`src/rtl/alu_arbiter.sv`:
```
`default_nettype none
// ============================================================================
// Module   : alu_arbiter
// Brief    : Two-requester valid/ready front end sharing one external ALU,
//            round-robin (or fixed priority with ALU_ARB_FIXED_PRIO_EN).
// Revision : 1.0 - initial release
// ============================================================================
module alu_arbiter #(
    parameter int DATA_WIDTH = 16
) (
    input  logic                    clk,
    input  logic                    rst,
    input  logic [1:0]              req_valid,
    output logic [1:0]              req_ready,
    input  logic [2*DATA_WIDTH-1:0] req_a,
    input  logic [2*DATA_WIDTH-1:0] req_b,
    input  logic [2*DATA_WIDTH-1:0] req_op,
    output logic [1:0]              rsp_valid,
    input  logic [1:0]              rsp_ready,
    output logic [DATA_WIDTH-1:0]   rsp_dout,
    output logic [DATA_WIDTH-1:0]   rsp_flags,
    output logic [DATA_WIDTH-1:0]   alu_a_in,
    output logic [DATA_WIDTH-1:0]   alu_b_in,
    output logic [DATA_WIDTH-1:0]   alu_op,
    input  logic [DATA_WIDTH-1:0]   alu_dout,
    input  logic [DATA_WIDTH-1:0]   alu_flags,
    output logic                    busy
);

    typedef enum logic [1:0] {
        S_IDLE = 2'd0,
        S_EXEC = 2'd1,
        S_RESP = 2'd2
    } state_t;

    state_t                  r_state;
    state_t                  w_next_state;
    logic                    r_owner;
    logic [1:0]              w_grant_oh;
    logic                    w_grant_idx;
    logic                    w_accept;
    logic                    w_rsp_done;
    logic [DATA_WIDTH-1:0]   w_sel_a;
    logic [DATA_WIDTH-1:0]   w_sel_b;
    logic [DATA_WIDTH-1:0]   w_sel_op;
    logic [DATA_WIDTH-1:0]   r_alu_a;
    logic [DATA_WIDTH-1:0]   r_alu_b;
    logic [DATA_WIDTH-1:0]   r_alu_op;
    logic [DATA_WIDTH-1:0]   r_rsp_dout;
    logic [DATA_WIDTH-1:0]   r_rsp_flags;
`ifndef ALU_ARB_FIXED_PRIO_EN
    logic                    r_last_grant;
`endif

    always_comb begin
        w_grant_oh = 2'b00;
        case (req_valid)
            2'b01:   w_grant_oh = 2'b01;
            2'b10:   w_grant_oh = 2'b10;
`ifdef ALU_ARB_FIXED_PRIO_EN
            2'b11:   w_grant_oh = 2'b01;
`else
            // Contention goes to whichever requester was not served last
            2'b11:   w_grant_oh = r_last_grant ? 2'b01 : 2'b10;
`endif
            default: w_grant_oh = 2'b00;
        endcase
    end

    assign w_grant_idx = w_grant_oh[1];
    assign w_accept    = (r_state == S_IDLE) && (|req_valid);
    assign w_rsp_done  = (r_state == S_RESP) && rsp_ready[r_owner];

    assign w_sel_a  = w_grant_idx ? req_a[2*DATA_WIDTH-1:DATA_WIDTH]  : req_a[DATA_WIDTH-1:0];
    assign w_sel_b  = w_grant_idx ? req_b[2*DATA_WIDTH-1:DATA_WIDTH]  : req_b[DATA_WIDTH-1:0];
    assign w_sel_op = w_grant_idx ? req_op[2*DATA_WIDTH-1:DATA_WIDTH] : req_op[DATA_WIDTH-1:0];

    // Ready is forced low while reset is held so no handshake is advertised
    assign req_ready = ((r_state == S_IDLE) && !rst) ? w_grant_oh : 2'b00;
    assign rsp_valid = (r_state == S_RESP) ? (r_owner ? 2'b10 : 2'b01) : 2'b00;
    assign busy      = (r_state != S_IDLE);

    assign alu_a_in  = r_alu_a;
    assign alu_b_in  = r_alu_b;
    assign alu_op    = r_alu_op;
    assign rsp_dout  = r_rsp_dout;
    assign rsp_flags = r_rsp_flags;

    always_ff @(posedge clk or posedge rst) begin
        if (rst) begin
            r_state <= S_IDLE;
        end else begin
            r_state <= w_next_state;
        end
    end

    always_comb begin
        w_next_state = r_state;
        case (r_state)
            S_IDLE:  if (w_accept) w_next_state = S_EXEC;
            S_EXEC:  w_next_state = S_RESP;
            S_RESP:  if (w_rsp_done) w_next_state = S_IDLE;
            default: w_next_state = S_IDLE;
        endcase
    end

    always_ff @(posedge clk or posedge rst) begin
        if (rst) begin
            r_owner     <= 1'b0;
            r_alu_a     <= '0;
            r_alu_b     <= '0;
            r_alu_op    <= '0;
            r_rsp_dout  <= '0;
            r_rsp_flags <= '0;
        end else begin
            if (w_accept) begin
                r_owner  <= w_grant_idx;
                r_alu_a  <= w_sel_a;
                r_alu_b  <= w_sel_b;
                r_alu_op <= w_sel_op;
            end
            if (r_state == S_EXEC) begin
                r_rsp_dout  <= alu_dout;
                r_rsp_flags <= alu_flags;
            end
        end
    end

`ifndef ALU_ARB_FIXED_PRIO_EN
    always_ff @(posedge clk or posedge rst) begin
        if (rst) begin
            r_last_grant <= 1'b1;
        end else if (w_accept) begin
            r_last_grant <= w_grant_idx;
        end
    end
`endif

endmodule
`default_nettype wire

```
`config.mk`:
```
export PLATFORM = ihp-sg13g2
export DESIGN_NAME = alu_arbiter
export DESIGN_NICKNAME = d
export VERILOG_FILES = /design/src/rtl/alu_arbiter.sv
export SDC_FILE = /design/constraint.sdc
export NUM_CORES = 1
export LEC_CHECK = 0
export ABC_AREA = 1
export BUFFER_PORTS_ARGS = -buffer_cell sg13g2_buf_4
export CORE_UTILIZATION = 46
export DETAILED_ROUTE_END_ITERATION = 6
export GPL_TIMING_DRIVEN = 0
export PLACE_DENSITY = 0.91
export REMOVE_ABC_BUFFERS = 1
export SKIP_CTS_REPAIR_TIMING = 1
export SYNTH_ARGS = -nofsm -noshare
export SYNTH_HDL_FRONTEND = slang
export SYNTH_SLANG_ARGS = --single-unit
```
`constraint.sdc`:
```
create_clock -name clk -period 2.4 [get_ports clk]
set_clock_uncertainty 0.05 [all_clocks]
set_input_delay 0.48 -clock clk [delete_from_list [all_inputs] [get_ports clk]]
set_output_delay 0.48 -clock clk [all_outputs]
set_load 0.02 [all_outputs]
```
`ihp-sg13g2_excerpts/config.mk`:
```
# From ihp-sg13g2/config.mk (excerpt)
# A value set with ?= is a default, which the design's own settings replace.
export DONT_USE_CELLS += \
sg13g2_lgcp_1 \
sg13g2_sighold \
sg13g2_slgcp_1 \
sg13g2_dfrbp_2
export CORE_MARGIN ?= 17.5
export PLACE_DENSITY ?= 0.65
export MIN_ROUTING_LAYER    ?= Metal2
export MAX_ROUTING_LAYER    ?= Metal5
```
`ihp-sg13g2_excerpts/tech.lef`:
```
# From ihp-sg13g2/lef/sg13g2_tech.lef (excerpt)
LAYER Metal2
  TYPE ROUTING ;
  DIRECTION VERTICAL ;
  PITCH 0.48 ;
  WIDTH 0.20 ;
END Metal2
LAYER Metal3
  TYPE ROUTING ;
  DIRECTION HORIZONTAL ;
  PITCH 0.42 ;
  WIDTH 0.20 ;
END Metal3
LAYER Metal4
  TYPE ROUTING ;
  DIRECTION VERTICAL ;
  PITCH 0.48 ;
  WIDTH 0.20 ;
END Metal4
LAYER Metal5
  TYPE ROUTING ;
  DIRECTION HORIZONTAL ;
  PITCH 0.42 ;
  WIDTH 0.20 ;
END Metal5
# From ihp-sg13g2/lef/sg13g2_stdcell.lef (excerpt)
SITE CoreSite
  CLASS CORE ;
  SIZE 0.48 BY 3.78 ;
END CoreSite
```
`ihp-sg13g2_excerpts/setRC.tcl`:
```
# From ihp-sg13g2/setRC.tcl (excerpt)
# kohm/um and pF/um, for estimates until the routed wires are extracted.
set_layer_rc -layer Metal2 -resistance 2.53519E-03 -capacitance 1.69121E-04
set_layer_rc -layer Metal3 -resistance 1.54329E-03 -capacitance 1.82832E-04
set_layer_rc -layer Metal4 -resistance 6.31424E-04 -capacitance 1.66454E-04
set_layer_rc -layer Metal5 -resistance 6.84051E-04 -capacitance 8.57431E-05
set_wire_rc -signal -resistance 2.07259E-03 -capacitance 1.73072E-04
set_wire_rc -clock -resistance 2.48603E-03 -capacitance 1.44812E-04
```
`ihp-sg13g2_excerpts/cells.lib`:
```
/* Parts of the Liberty data used for synthesis and timing (excerpt, values as in the source).
   Cells: for some kinds of gate, the type with the most total area after synthesis (run 1). Some
   cells of the worst setup path after synthesis (run 1) are included. Some of that path's arcs have
   their delay table, with only the index points near the path's slews and loads. Further tables are
   examples, with their first few index points only. Everything else is left out. */
/* ihp-sg13g2/lib/sg13g2_stdcell_typ_1p20V_25C.lib */
library (sg13g2_stdcell_typ_1p20V_25C) {
  delay_model : table_lookup;
  capacitive_load_unit (1,pf);
  leakage_power_unit : "1pW";
  time_unit : "1ns";
  voltage_unit : "1V";
  input_threshold_pct_fall : 50;
  input_threshold_pct_rise : 50;
  nom_temperature : 25;
  nom_voltage : 1.2;
  output_threshold_pct_fall : 50;
  output_threshold_pct_rise : 50;
  slew_lower_threshold_pct_fall : 20;
  slew_lower_threshold_pct_rise : 20;
  slew_upper_threshold_pct_fall : 80;
  slew_upper_threshold_pct_rise : 80;
  operating_conditions (sg13g2_stdcell_typ_1p20V_25C) {
    process : 1;
    temperature : 25;
    voltage : 1.2;
  }
  lu_table_template (TIMING_DELAY_7x7ds1) {
    variable_1 : input_net_transition;
    variable_2 : total_output_net_capacitance;
  }
  power_lut_template (passive_POWER_7x1ds1) {
    variable_1 : input_transition_time;
  }
  cell (sg13g2_buf_1) {
    area : 7.2576;
    pin (X) {
      direction : "output";
      function : "A";
      timing () {
        related_pin : "A";
        timing_sense : positive_unate;
        timing_type : combinational;
        cell_fall (TIMING_DELAY_7x7ds1) {
          index_1 ("0.0186, 0.0966");
          index_2 ("0.001, 0.0234, 0.039");
          values ( \
            "0.0526983, 0.107891, 0.142774", \
            "0.0854813, 0.142136, 0.177085" \
          );
        }
      }
    }
    pin (A) {
      direction : "input";
      capacitance : 0.00226339;
      rise_capacitance : 0.00229273;
      fall_capacitance : 0.00223405;
    }
  }
  cell (sg13g2_dfrbpq_1) {
    area : 48.9888;
    cell_leakage_power : 510.516;
    pin (Q) {
      direction : "output";
      function : "IQ";
    }
    pin (CLK) {
      direction : "input";
      capacitance : 0.00276968;
      rise_capacitance : 0.00296935;
      fall_capacitance : 0.00253673;
      internal_power () {
        rise_power (passive_POWER_7x1ds1) {
          index_1 ("0.0186, 0.0966, 0.174");
          values ( \
            "0.0110468, 0.0106605, 0.0106869" \
          );
        }
      }
    }
    pin (D) {
      direction : "input";
      capacitance : 0.00141962;
      rise_capacitance : 0.00140953;
      fall_capacitance : 0.00142972;
    }
    pin (RESET_B) {
      direction : "input";
      capacitance : 0.00508666;
      rise_capacitance : 0.00509659;
      fall_capacitance : 0.00507838;
    }
    ff (IQ,IQN) {
      clear : "RESET_B'";
      clocked_on : "CLK";
      next_state : "D";
    }
  }
  cell (sg13g2_inv_1) {
    area : 5.4432;
    pin (Y) {
      direction : "output";
      function : "!(A)";
      timing () {
        related_pin : "A";
        timing_sense : negative_unate;
        timing_type : combinational;
        cell_fall (TIMING_DELAY_7x7ds1) {
          index_1 ("0.0186, 0.0966");
          index_2 ("0.001, 0.0234");
          values ( \
            "0.0198838, 0.0721482", \
            "0.0396842, 0.11785" \
          );
        }
      }
    }
    pin (A) {
      direction : "input";
      capacitance : 0.00286745;
      rise_capacitance : 0.0029192;
      fall_capacitance : 0.00281571;
    }
  }
  cell (sg13g2_mux2_1) {
    area : 18.144;
    cell_leakage_power : 246.339;
    pin (X) {
      direction : "output";
      function : "(!S*A0)+(S*A1)";
    }
    pin (A0) {
      direction : "input";
      capacitance : 0.00278055;
      rise_capacitance : 0.00282301;
      fall_capacitance : 0.00273808;
    }
    pin (A1) {
      direction : "input";
      capacitance : 0.00288461;
      rise_capacitance : 0.0029269;
      fall_capacitance : 0.00284232;
    }
    pin (S) {
      direction : "input";
      capacitance : 0.00505031;
      rise_capacitance : 0.00509659;
      fall_capacitance : 0.00500403;
    }
  }
  cell (sg13g2_nand2_1) {
    area : 7.2576;
    cell_leakage_power : 81.2456;
    pin (Y) {
      direction : "output";
      function : "!(A*B)";
    }
    pin (A) {
      direction : "input";
      capacitance : 0.00288593;
      rise_capacitance : 0.00292764;
      fall_capacitance : 0.00284422;
    }
    pin (B) {
      direction : "input";
      capacitance : 0.00297812;
      rise_capacitance : 0.00309603;
      fall_capacitance : 0.0028602;
    }
  }
  cell (sg13g2_nor2_1) {
    area : 7.2576;
    pin (Y) {
      direction : "output";
      function : "!(A+B)";
      timing () {
        related_pin : "B";
        timing_sense : negative_unate;
        timing_type : combinational;
        cell_rise (TIMING_DELAY_7x7ds1) {
          index_1 ("0.0186, 0.0966");
          index_2 ("0.001, 0.0234");
          values ( \
            "0.0354437, 0.167884", \
            "0.0583183, 0.203188" \
          );
        }
      }
    }
    pin (A) {
      direction : "input";
      capacitance : 0.00304068;
      rise_capacitance : 0.00301218;
      fall_capacitance : 0.00306918;
    }
    pin (B) {
      direction : "input";
      capacitance : 0.00291906;
      rise_capacitance : 0.00299277;
      fall_capacitance : 0.00284534;
    }
  }
  cell (sg13g2_nor2_2) {
    area : 10.8864;
    pin (Y) {
      direction : "output";
      function : "!(A+B)";
      timing () {
        related_pin : "B";
        timing_sense : negative_unate;
        timing_type : combinational;
        cell_rise (TIMING_DELAY_7x7ds1) {
          index_1 ("0.0186, 0.0966, 0.174");
          index_2 ("0.001, 0.0234");
          values ( \
            "0.0310609, 0.0993172", \
            "0.0515849, 0.133242", \
            "0.062146, 0.161613" \
          );
        }
      }
    }
    pin (A) {
      direction : "input";
      capacitance : 0.00580332;
      rise_capacitance : 0.0057576;
      fall_capacitance : 0.00584904;
    }
    pin (B) {
      direction : "input";
      capacitance : 0.00560432;
      rise_capacitance : 0.00575112;
      fall_capacitance : 0.00545751;
    }
  }
  cell (sg13g2_o21ai_1) {
    area : 9.072;
    pin (Y) {
      direction : "output";
      function : "!((A1+A2)*B1)";
      timing () {
        related_pin : "A1";
        timing_sense : negative_unate;
        timing_type : combinational;
        cell_fall (TIMING_DELAY_7x7ds1) {
          index_1 ("0.0186, 0.0966, 0.174");
          index_2 ("0.001, 0.0234, 0.039");
          values ( \
            "0.0463427, 0.141384, 0.206096", \
            "0.0732122, 0.176555, 0.241735", \
            "0.089886, 0.206298, 0.274053" \
          );
        }
      }
    }
    pin (A1) {
      direction : "input";
      capacitance : 0.00337155;
      rise_capacitance : 0.00346418;
      fall_capacitance : 0.00327892;
    }
    pin (A2) {
      direction : "input";
      capacitance : 0.0033406;
      rise_capacitance : 0.00352754;
      fall_capacitance : 0.00315366;
    }
    pin (B1) {
      direction : "input";
      capacitance : 0.00320963;
      rise_capacitance : 0.00329962;
      fall_capacitance : 0.00311964;
    }
  }
}
```
==> Use of the excerpt's cells after synthesis (run 1) <==
{ "synth_cell_usage": {"columns": ["cell_type", "count", "area_um2"], "rows": [
  ["dfrbpq_1", 84, 4115.1],
  ["nand2_1", 148, 1074.1],
  ["mux2_1", 32, 580.6],
  ["buf_1", 9, 65.3],
  ["inv_1", 11, 59.9],
  ["o21ai_1", 3, 27.2],
  ["nor2_1", 3, 21.8],
  ["nor2_2", 2, 21.8],
  ["types not in the excerpt (7)", 65, 615.1],
  ["all cells", 357, 6580.8]
]} }

==> Cell delays on the worst setup path before layout (run 1) <==
No wires, ideal clock.
{ "synth_launch": {"kind": "in2out", "port_arrival_ns": 0.4800} }
{ "synth_arcs": {"columns": ["cell_type", "pins", "edges", "in_slew_ns", "fanout", "output_load_pF", "cell_delay_ns"], "rows": [
  ["o21ai_1", "A1 -> Y", "rise -> fall", 0.0000, 1, 0.0022, 0.0451],
  ["buf_1", "A -> X", "fall -> fall", 0.0360, 5, 0.0147, 0.0940],
  ["nor2_2", "B -> Y", "fall -> rise", 0.0548, 4, 0.0107, 0.0730],
  ["buf_4", "A -> X", "rise -> rise", 0.0674, 10, 0.0351, 0.1250],
  ["buf_8", "A -> X", "rise -> rise", 0.0530, 10, 0.0293, 0.0837],
  ["inv_1", "A -> Y", "rise -> fall", 0.0295, 2, 0.0060, 0.0350],
  ["nor2_1", "B -> Y", "fall -> rise", 0.0268, 1, 0.0200, 0.1513]
]} }
{ "synth_path_end": {"t_arrival_ns": 1.0871, "t_required_ns": 1.8700, "setup_slack_ns": 0.7829} }

==> results of run 1 <==
[layout by cell type (no fill, tap or decap), drive strengths merged]
cell,synthesis,final
buf,19,279
nand2,148,148
dfrbpq,84,84
nand3,51,51
mux2,32,32
inv,11,23
nor2,5,5
o21ai,3,3
nor3,2,2
a21oi,1,1
nand2b,1,1
[critical path: stages, from the launching register on]
cell and delay (ns):
dfrbpq_1 0.21, nor2_2 0.11, o21ai_1 0.06, buf_2 0.12
buf_1 0.12, buf_2 0.14, nor2_2 0.15, buf_4 0.16
inv_1 0.06, nor2_1 0.06, buf_4 0.11
[sequential cells by signal, indices dropped and copies added, names as in the netlist]
name and count:
rsp_flags 16, alu_op 16, alu_b_in 16, rsp_dout 16
r_owner 1, r_last_grant 1, alu_a_in 16, r_state 2
[where the power goes]
part           internal (W)  switching [W]  total, W
Clock              0.000517       0.000367  0.000885
Combinational       0.00122        0.00120   0.00242
Sequential          0.00287       0.000258   0.00312
Total               0.00460        0.00182   0.00642
[metrics by stage]
step | setup WS (ns) | total power [W]
5_1_grt | 0.0259 | 0.00672
4_1_cts | -0.0536 | 0.00646
3_3_place_gp | -1.92 | 0.00548
6_report | 0.220 | 0.00642
3_5_place_dp | 0.0664 | 0.00554
2_1_floorplan | -0.611 | 0.00426
[per-layer routing]
layer	share of wire, %	GRT usage [%]	wire length [µm]
Metal2	52	27.0	9940
Metal3	47	17.8	8900
Metal4	1.3	0	249
Metal5	0	0	0
[path summary, 6_finish.rpt]
path	cells past startpoint	endpoint	from	slack (ns)
setup / recovery	10	req_ready[0]	r_state[0]	0.22
hold / removal	2	r_state[1]	r_state[1]	0.27
setup reg to reg	10	alu_b_in[15]	r_state[0]	0.73
hold reg to reg	2	r_state[1]	r_state[1]	0.27
max in group asynchronous	7	rsp_flags[0]	rst	0.96
min in group asynchronous	4	alu_op[13]	rst	0.63
[cell usage after synthesis]
cell / n
nor3_1: 2
buf_8: 1
nand3_1: 51
dfrbpq_1: 84
nand2_1: 148
buf_1: 9
nand2b_1: 1
buf_4: 2
nor2_1: 3
buf_2: 7
a21oi_1: 1
inv_1: 11
o21ai_1: 3
nor2_2: 2
mux2_1: 32
[cells by family after synthesis]
logic type	count (synthesis)	share of synthesized area [%]
and+or+nand+nor	207	24.4
DFF	84	62.5
muxes	32	8.82
buffers and inverters	30	3.67
AOI/OAI and AO/OA	4	0.551
[area by class of cell]
cell class,count,area [µm²],area share [%]
flip-flops and latches,84,4120,39.8
repair buffers,262,3490,33.8
clock buffers,17,392,3.79
clock inverters,12,65.3,0.631
inverters,11,59.9,0.578
multi-input cells,243,2220,21.5
==> results.yml, run 1 <==
outcome:
  outcome: "complete, but fails checks"
  violations: "fanout limit"
final_layout:
  syn2layout_area_growth_pct: 57.3
  final_cell_area_um2: 10400
  layout-drive-gt1-share_pct: 38.2
  fin_cells: 629
  diodes: 0
  fillers: 590
  fin_util_pct: 74.2
  final_nets: 753
floorplanning:
  rows: 31
  io_pins: 219
  die_h_um: 155
  core-area_um2: 13900
  initial_utilization_pct: 47.2
  dieArea_um2: 23900
  die_w_um: 155
  tapCellCount: 0
clock_tree:
  tritoncts: "built"
  root_buffer: "buf_4"
  numCtsBuffers: 17
  cts.sinks: 84
  cts_max_level: 4
  clock_tree.buffer_depth: 2
  clk_pin_slew_ns: 0.04
  insertion_delay_ns: 0.33
global_route:
  grt_max_degree: 17
  grt_usage_pct: 10.9
  antenna_found_initial: 0
  gr-total-overflow: 0
  grt_first_pass_wirelength_um: 28400
  grt_pass1_vias: 3613
timing:
  slew_headroom_pct: 90.2
  setup_viol: 0
  fin_setup_tns_ns: 0
  grt_setup_unrepaired: "no"
  fin_crit_ns: 2.18
  period_share_pct: 90.8
  whs_ns: 0.269
  finalHoldViolCount: 0
  fmax_mhz: 459
  drv_fanout: 1
  tightestPinTransition_ns: 0.245
  slew_viol_final: 0
drt:
  vias_per_cell: 5.36
  vias: 3374
  drtIter0Drc: 129
  antenna_left: 0
  drt-total-wl_um: 19100
  firstDrtPassIters: 4
  routedWlPerCell_um: 30.4
  drc: 0
logic_synthesis:
  synth_cells: 357
  syn_area_um2: 6580
  synth_top_area_share_pct: 62.5
  synth_cell_type_count: 15
  seq_area_frac_synth_pct: 62.5
  synth_top_area_cell: "dfrbpq_1"
  synth_seq_cells: 84
  yosys_warnings: 1
  yosys-top-cells-area: "dfrbpq_1 63%, nand2_1 16%, mux2_1 8.8%"
  synth_area_per_cell_um2: 18.4
critical_path:
  worstPathRequired_ns: 1.87
  crit_path_max_fanout: 8
  startpoint_type: "register"
  critPathKind: "register to output pin"
  cp-end-kind: "output pin"
  worstPathArrival_ns: 1.65
power:
  power.density_nw_per_um2: 621
  ir_drop_mv: 9.20
  power_leakage_nw: 325
placement:
  gp_routability_congestion: 0.603
  io_buffers: 218
  placedCellCount: 601
  placed_area_um2: 9890
  dp_hpwl_um: 15800
min_path:
  hold_class: "register to register"
flow_run:
  cap_viol_max_count: 0
Power figures use the tool's default switching activity.
==> run 2: changes to the inputs <==
==> constraint.sdc (replaced) <==
create_clock -name clk -period 2.4 [get_ports clk]
set_clock_uncertainty 0.05 [all_clocks]
set_input_delay 0 -clock clk [delete_from_list [all_inputs] [get_ports clk]]
set_output_delay 0 -clock clk [all_outputs]
set_load 0.02 [all_outputs]
==> run 2 against run 1 <==
The flow finishes with violations (hold timing, fanout limit). Die area unchanged. Via count increased by 28%. Final area increased by 20%. Cell count increased by 20%. Core utilization increased by 15 points. Sequential power increased by 2%. Non-clock buffer count increased by 128. First-iteration DRC count increased to 2.8 times the previous value. Total power increased by 13%. Count of clock-buffer cells in the layout unchanged. Critical path depth increased by 2. Setup slack got worse by 0.17 ns. Largest cell class is now buffers.
==> results.yml, run 2 (same netlist as run 1, synthesis figures left out) <==
final_layout:
  final_cell_area_um2: 12400
  layout_common_cells: "219 x buf_4, 148 x nand2_1, 127 x dlygate4sd3_1, 84 x dfrbpq_1, 51 x nand3_1"
  layout-drive-gt1-share_pct: 31.3
  layout_commonest_cell: "buf_4"
  final_nets: 881
  syn2layout_area_growth_pct: 88.8
  diodes: 0
critical_path:
  cp-end-kind: "register"
  crit_path_max_fanout: 8
  worstPathArrival_ns: 2.51
  critPathKind: "register to register"
  startpoint_type: "register"
  worstPathRequired_ns: 2.57
global_route:
  antenna_found_initial: 0
  grt_max_degree: 17
  grt_pass1_vias: 3613
  gr-total-overflow: 0
  grt_usage_pct: 10.9
  grt_first_pass_wirelength_um: 28400
floorplanning:
  io_pins: 219
  dieArea_um2: 23900
  tapCellCount: 0
  rows: 31
  initial_utilization_pct: 47.2
  die_w_um: 155
  core-area_um2: 13900
  die_h_um: 155
timing:
  fin_crit_ns: 2.35
  drv_fanout: 1
  finalHoldViolCount: 5
  fmax_mhz: 426
  setup_slack_ns: 0.0529
  fin_setup_tns_ns: 0
  tightestPinTransition_ns: 0.294
  setup_viol: 0
  slew_headroom_pct: 88.3
  whs_ns: -0.187
  period_share_pct: 97.8
  slew_viol_final: 0
placement:
  dp_hpwl_um: 15800
  io_buffers: 218
  post-place-ws_ns: 0.559
  gp_routability_congestion: 0.603
  placed_area_um2: 9890
power:
  power.internal_w: 0.00513
  power.density_nw_per_um2: 582
  p_clk_share_pct: 12.6
  p_sw_w: 0.00210
  ir_drop_mv: 9.81
  power_leakage_nw: 259
  power_frac_comb_pct: 43.5
  power_w: 0.00723
  swShare_pct: 29.1
  pwr-share-seq_pct: 43.8
clock_tree:
  clock_tree.buffer_depth: 2
  clk_pin_slew_ns: 0.04
  numCtsBuffers: 17
  root_buffer: "buf_4"
  cts_max_level: 4
  tritoncts: "built"
  cts.sinks: 84
  insertion_delay_ns: 0.33
drt:
  vias: 4326
  firstDrtPassIters: 4
  drc: 0
  routedWlPerCell_um: 33.3
  drtIter0Drc: 358
  vias_per_cell: 5.71
  antenna_left: 0
  drt-total-wl_um: 25200
flow_run:
  cap_viol_max_count: 0
outcome:
  outcome: "complete, but fails checks"
  violations: "hold timing, fanout limit"
min_path:
  hold_class: "primary input to register"
==> run 2: cell types whose count changed in the layout (fill, tap and decap cells not counted), sizes merged <==
cell         delta
dlygate4sd3   +127
buf             +1
==> run 2: power by group through the flow <==
stage | logic, W | clock network (W) | registers (W)
floorplan | 0.000813 | 0 | 0.00345
global placement | 0.00237 | 0 | 0.00312
detailed placement | 0.00241 | 0 | 0.00313
CTS | 0.00243 | 0.000902 | 0.00313
global route | 0.00331 | 0.000974 | 0.00321
finish | 0.00315 | 0.000912 | 0.00317
==> run 2: layer usage <==
layer	vias to the layer above	global-route usage, %	wire length [µm]
Metal1	2022	-	-
Metal2	2128	27.0	13500
Metal3	174	17.8	10500
Metal5	-	0	15
Metal4	2	0	1190
==> run 2: worst max-delay path, stage by stage, from the launching register on <==
cell	delay [ns]
dfrbpq_1	0.23
nor2_2	0.13
o21ai_1	0.08
buf_1	0.17
buf_1	0.16
buf_1	0.18
nor2_2	0.11
buf_1	0.16
buf_1	0.20
buf_1	0.22
nand2_1	0.10
nand3_1	0.07
dlygate4sd3_1	0.39
==> run 2: path summary, 6_finish.rpt <==
kind,slack (ns),to,from,depth (start not counted)
min in group asynchronous,0.15,alu_op[0],rst,4
min reg2reg,0.27,rsp_dout[9],rsp_dout[9],1
max in group asynchronous,1.40,rsp_dout[0],rst,7
min,-0.19,alu_b_in[2],req_b[18],3
max,0.05,alu_a_in[2],r_state[0],12
max reg2reg,0.05,alu_a_in[2],r_state[0],12
==> run 2: area by class of cell <==
class                      instances  area (µm²)
clock buffer                      17         392
fill                             378        1530
multi-input combinational        243        2220
clock inverter                    12        65.3
sequential                        84        4120
inverter                          11        59.9
timing repair buffer             390        5560
==> run 2: stage by stage <==
step                      hold WS (ns)  util, %  instances
after floorplan                0.00847        -        338
after global placement           0.131     68.6        556
after detailed placement         0.137     70.9        601
after CTS                       -0.215     74.2        630
after global routing            -0.201     89.0        757
final                           -0.187     89.0        757
==> run 3: changes to the inputs <==
==> constraint.sdc (replaced) <==
create_clock -name clk -period 2.2 [get_ports clk]
set_clock_uncertainty 0.05 [all_clocks]
set_input_delay 0 -clock clk [delete_from_list [all_inputs] [get_ports clk]]
set_output_delay 0 -clock clk [all_outputs]
set_load 0.02 [all_outputs]
==> run 3 against run 2 <==
The run still ends with hold timing, fanout limit unresolved. Non-clock buffer count is the same. Clock power grew 7.9%. Flip-flop and latch count is the same. First-iteration DRC count shrank 26%. Critical path depth shrank 1.
==> results.yml, run 3 (same netlist as run 1, synthesis figures left out) <==
placement:
  gp_routability_congestion: 0.603
  placedCellCount: 601
  io_buffers: 218
  dp_hpwl_um: 15800
clock_tree:
  clock_tree.buffer_depth: 2
  insertion_delay_ns: 0.33
  cts.sinks: 84
  numCtsBuffers: 17
  clk_pin_slew_ns: 0.04
  tritoncts: "built"
  root_buffer: "buf_4"
  cts_max_level: 4
final_layout:
  fin_cells: 757
  layout_common_cells: "219 x buf_4, 148 x nand2_1, 127 x dlygate4sd3_1, 84 x dfrbpq_1, 51 x nand3_1"
  diodes: 0
  multiInputGateArea_um2: 2220
  layout-drive-gt1-share_pct: 31.3
  fillers: 364
  seqCellArea_um2: 4120
  final_nets: 881
  syn2layout_area_growth_pct: 88.8
  layout_commonest_cell: "buf_4"
  fin_util_pct: 89.0
timing:
  slew_headroom_pct: 88.6
  finalHoldViolCount: 5
  slew_viol_final: 0
  tightestPinTransition_ns: 0.285
  fmax_mhz: 470
  setup_viol: 0
  period_share_pct: 96.8
  whs_ns: -0.178
  fin_crit_ns: 2.13
  drv_fanout: 1
critical_path:
  cpMaxStageDelayCell: "dlygate4sd3_1"
  worstPathArrival_ns: 2.29
  worstPathCellList: "nor2_2 > o21ai_1 > buf_1 > buf_1 > buf_1 > nor2_2 > buf_1 > buf_1 > nand2_1 > nand3_1 > dlygate4sd3_1"
  startpoint_type: "register"
  crit_path_max_fanout: 8
  crit_top_cell: "buf_1"
  cp-end-kind: "register"
  worstPathRequired_ns: 2.36
  cp_slowest_stage_delay_ns: 0.37
  critPathKind: "register to register"
floorplanning:
  initial_utilization_pct: 47.2
  rows: 31
  tapCellCount: 0
  die_h_um: 155
  io_pins: 219
  dieArea_um2: 23900
  core-area_um2: 13900
  die_w_um: 155
drt:
  drt-total-wl_um: 24900
  drtIter0Drc: 265
  routedWlPerCell_um: 33.0
  drc: 0
  vias: 4267
  vias_per_cell: 5.64
  antenna_left: 0
  firstDrtPassIters: 4
global_route:
  grt_max_degree: 17
  grt_first_pass_wirelength_um: 28400
  gr-total-overflow: 0
  antenna_found_initial: 0
  grt_pass1_vias: 3613
  grt_usage_pct: 10.9
outcome:
  outcome: "complete, but fails checks"
  violations: "hold timing, fanout limit"
min_path:
  hold_class: "primary input to register"
power:
  ir_drop_mv: 12.2
  power_leakage_nw: 262
  power.density_nw_per_um2: 628
flow_run:
  cap_viol_max_count: 0
-- run 3: worst paths after layout --
kind	slack (ns)	to	cells after the start	start
min reg2reg	0.27	rsp_dout[9]	1	rsp_dout[9]
max	0.07	alu_a_in[3]	11	r_state[0]
min	-0.18	alu_op[13]	3	req_op[29]
max in group asynchronous	1.17	rsp_dout[0]	7	rst
min in group asynchronous	0.16	alu_op[0]	4	rst
max reg2reg	0.07	alu_a_in[3]	11	r_state[0]
-- run 3: critical path, delay by kind of cell, from the launching register on --
family | cells | cell delay (ns)
AO/OA/AOI/OAI | 1 | 0.08
buffers and inverters | 6 | 1.25
flip-flops | 1 | 0.23
AND/OR/NAND/NOR | 4 | 0.42
-- run 3: routing by layer --
metal	track usage, %	vias to the layer above	routed length, µm	part of all wire, %
Metal1	-	2023	-	-
Metal2	27.0	2060	13100	53
Metal3	17.8	184	10500	42
Metal4	0	0	1300	5.2
Metal5	0	-	0	0
-- run 3: power breakdown --
group          internal, W  switching [W]
registers          0.00313       0.000328
clock network     0.000564       0.000419
logic              0.00185        0.00150
total              0.00555        0.00225
-- run 3: per-stage QoR --
| step | total power [W] | setup TNS (ns) | worst slack [ns] | cell area [µm²] |
|---|---|---|---|---|
| after detailed placement | 0.00604 | 0 | 0.359 | 9890 |
| final | 0.00780 | 0 | 0.0707 | 12400 |
| after CTS | 0.00704 | 0 | 0.226 | 10300 |
| after floorplan | 0.00465 | 0 | 0.0818 | 6400 |
| after global placement | 0.00598 | -65.31 | -1.20 | 9560 |
| after global routing | 0.00811 | -0.477 | -0.0654 | 12400 |
-- run 3: final cells by class --
type,instances,area share (%)
multi-input cells,243,17.9
inverters,11,0.482
flip-flops and latches,84,33.1
clock buffers,17,3.16
repair buffers,390,44.8
clock inverters,12,0.526
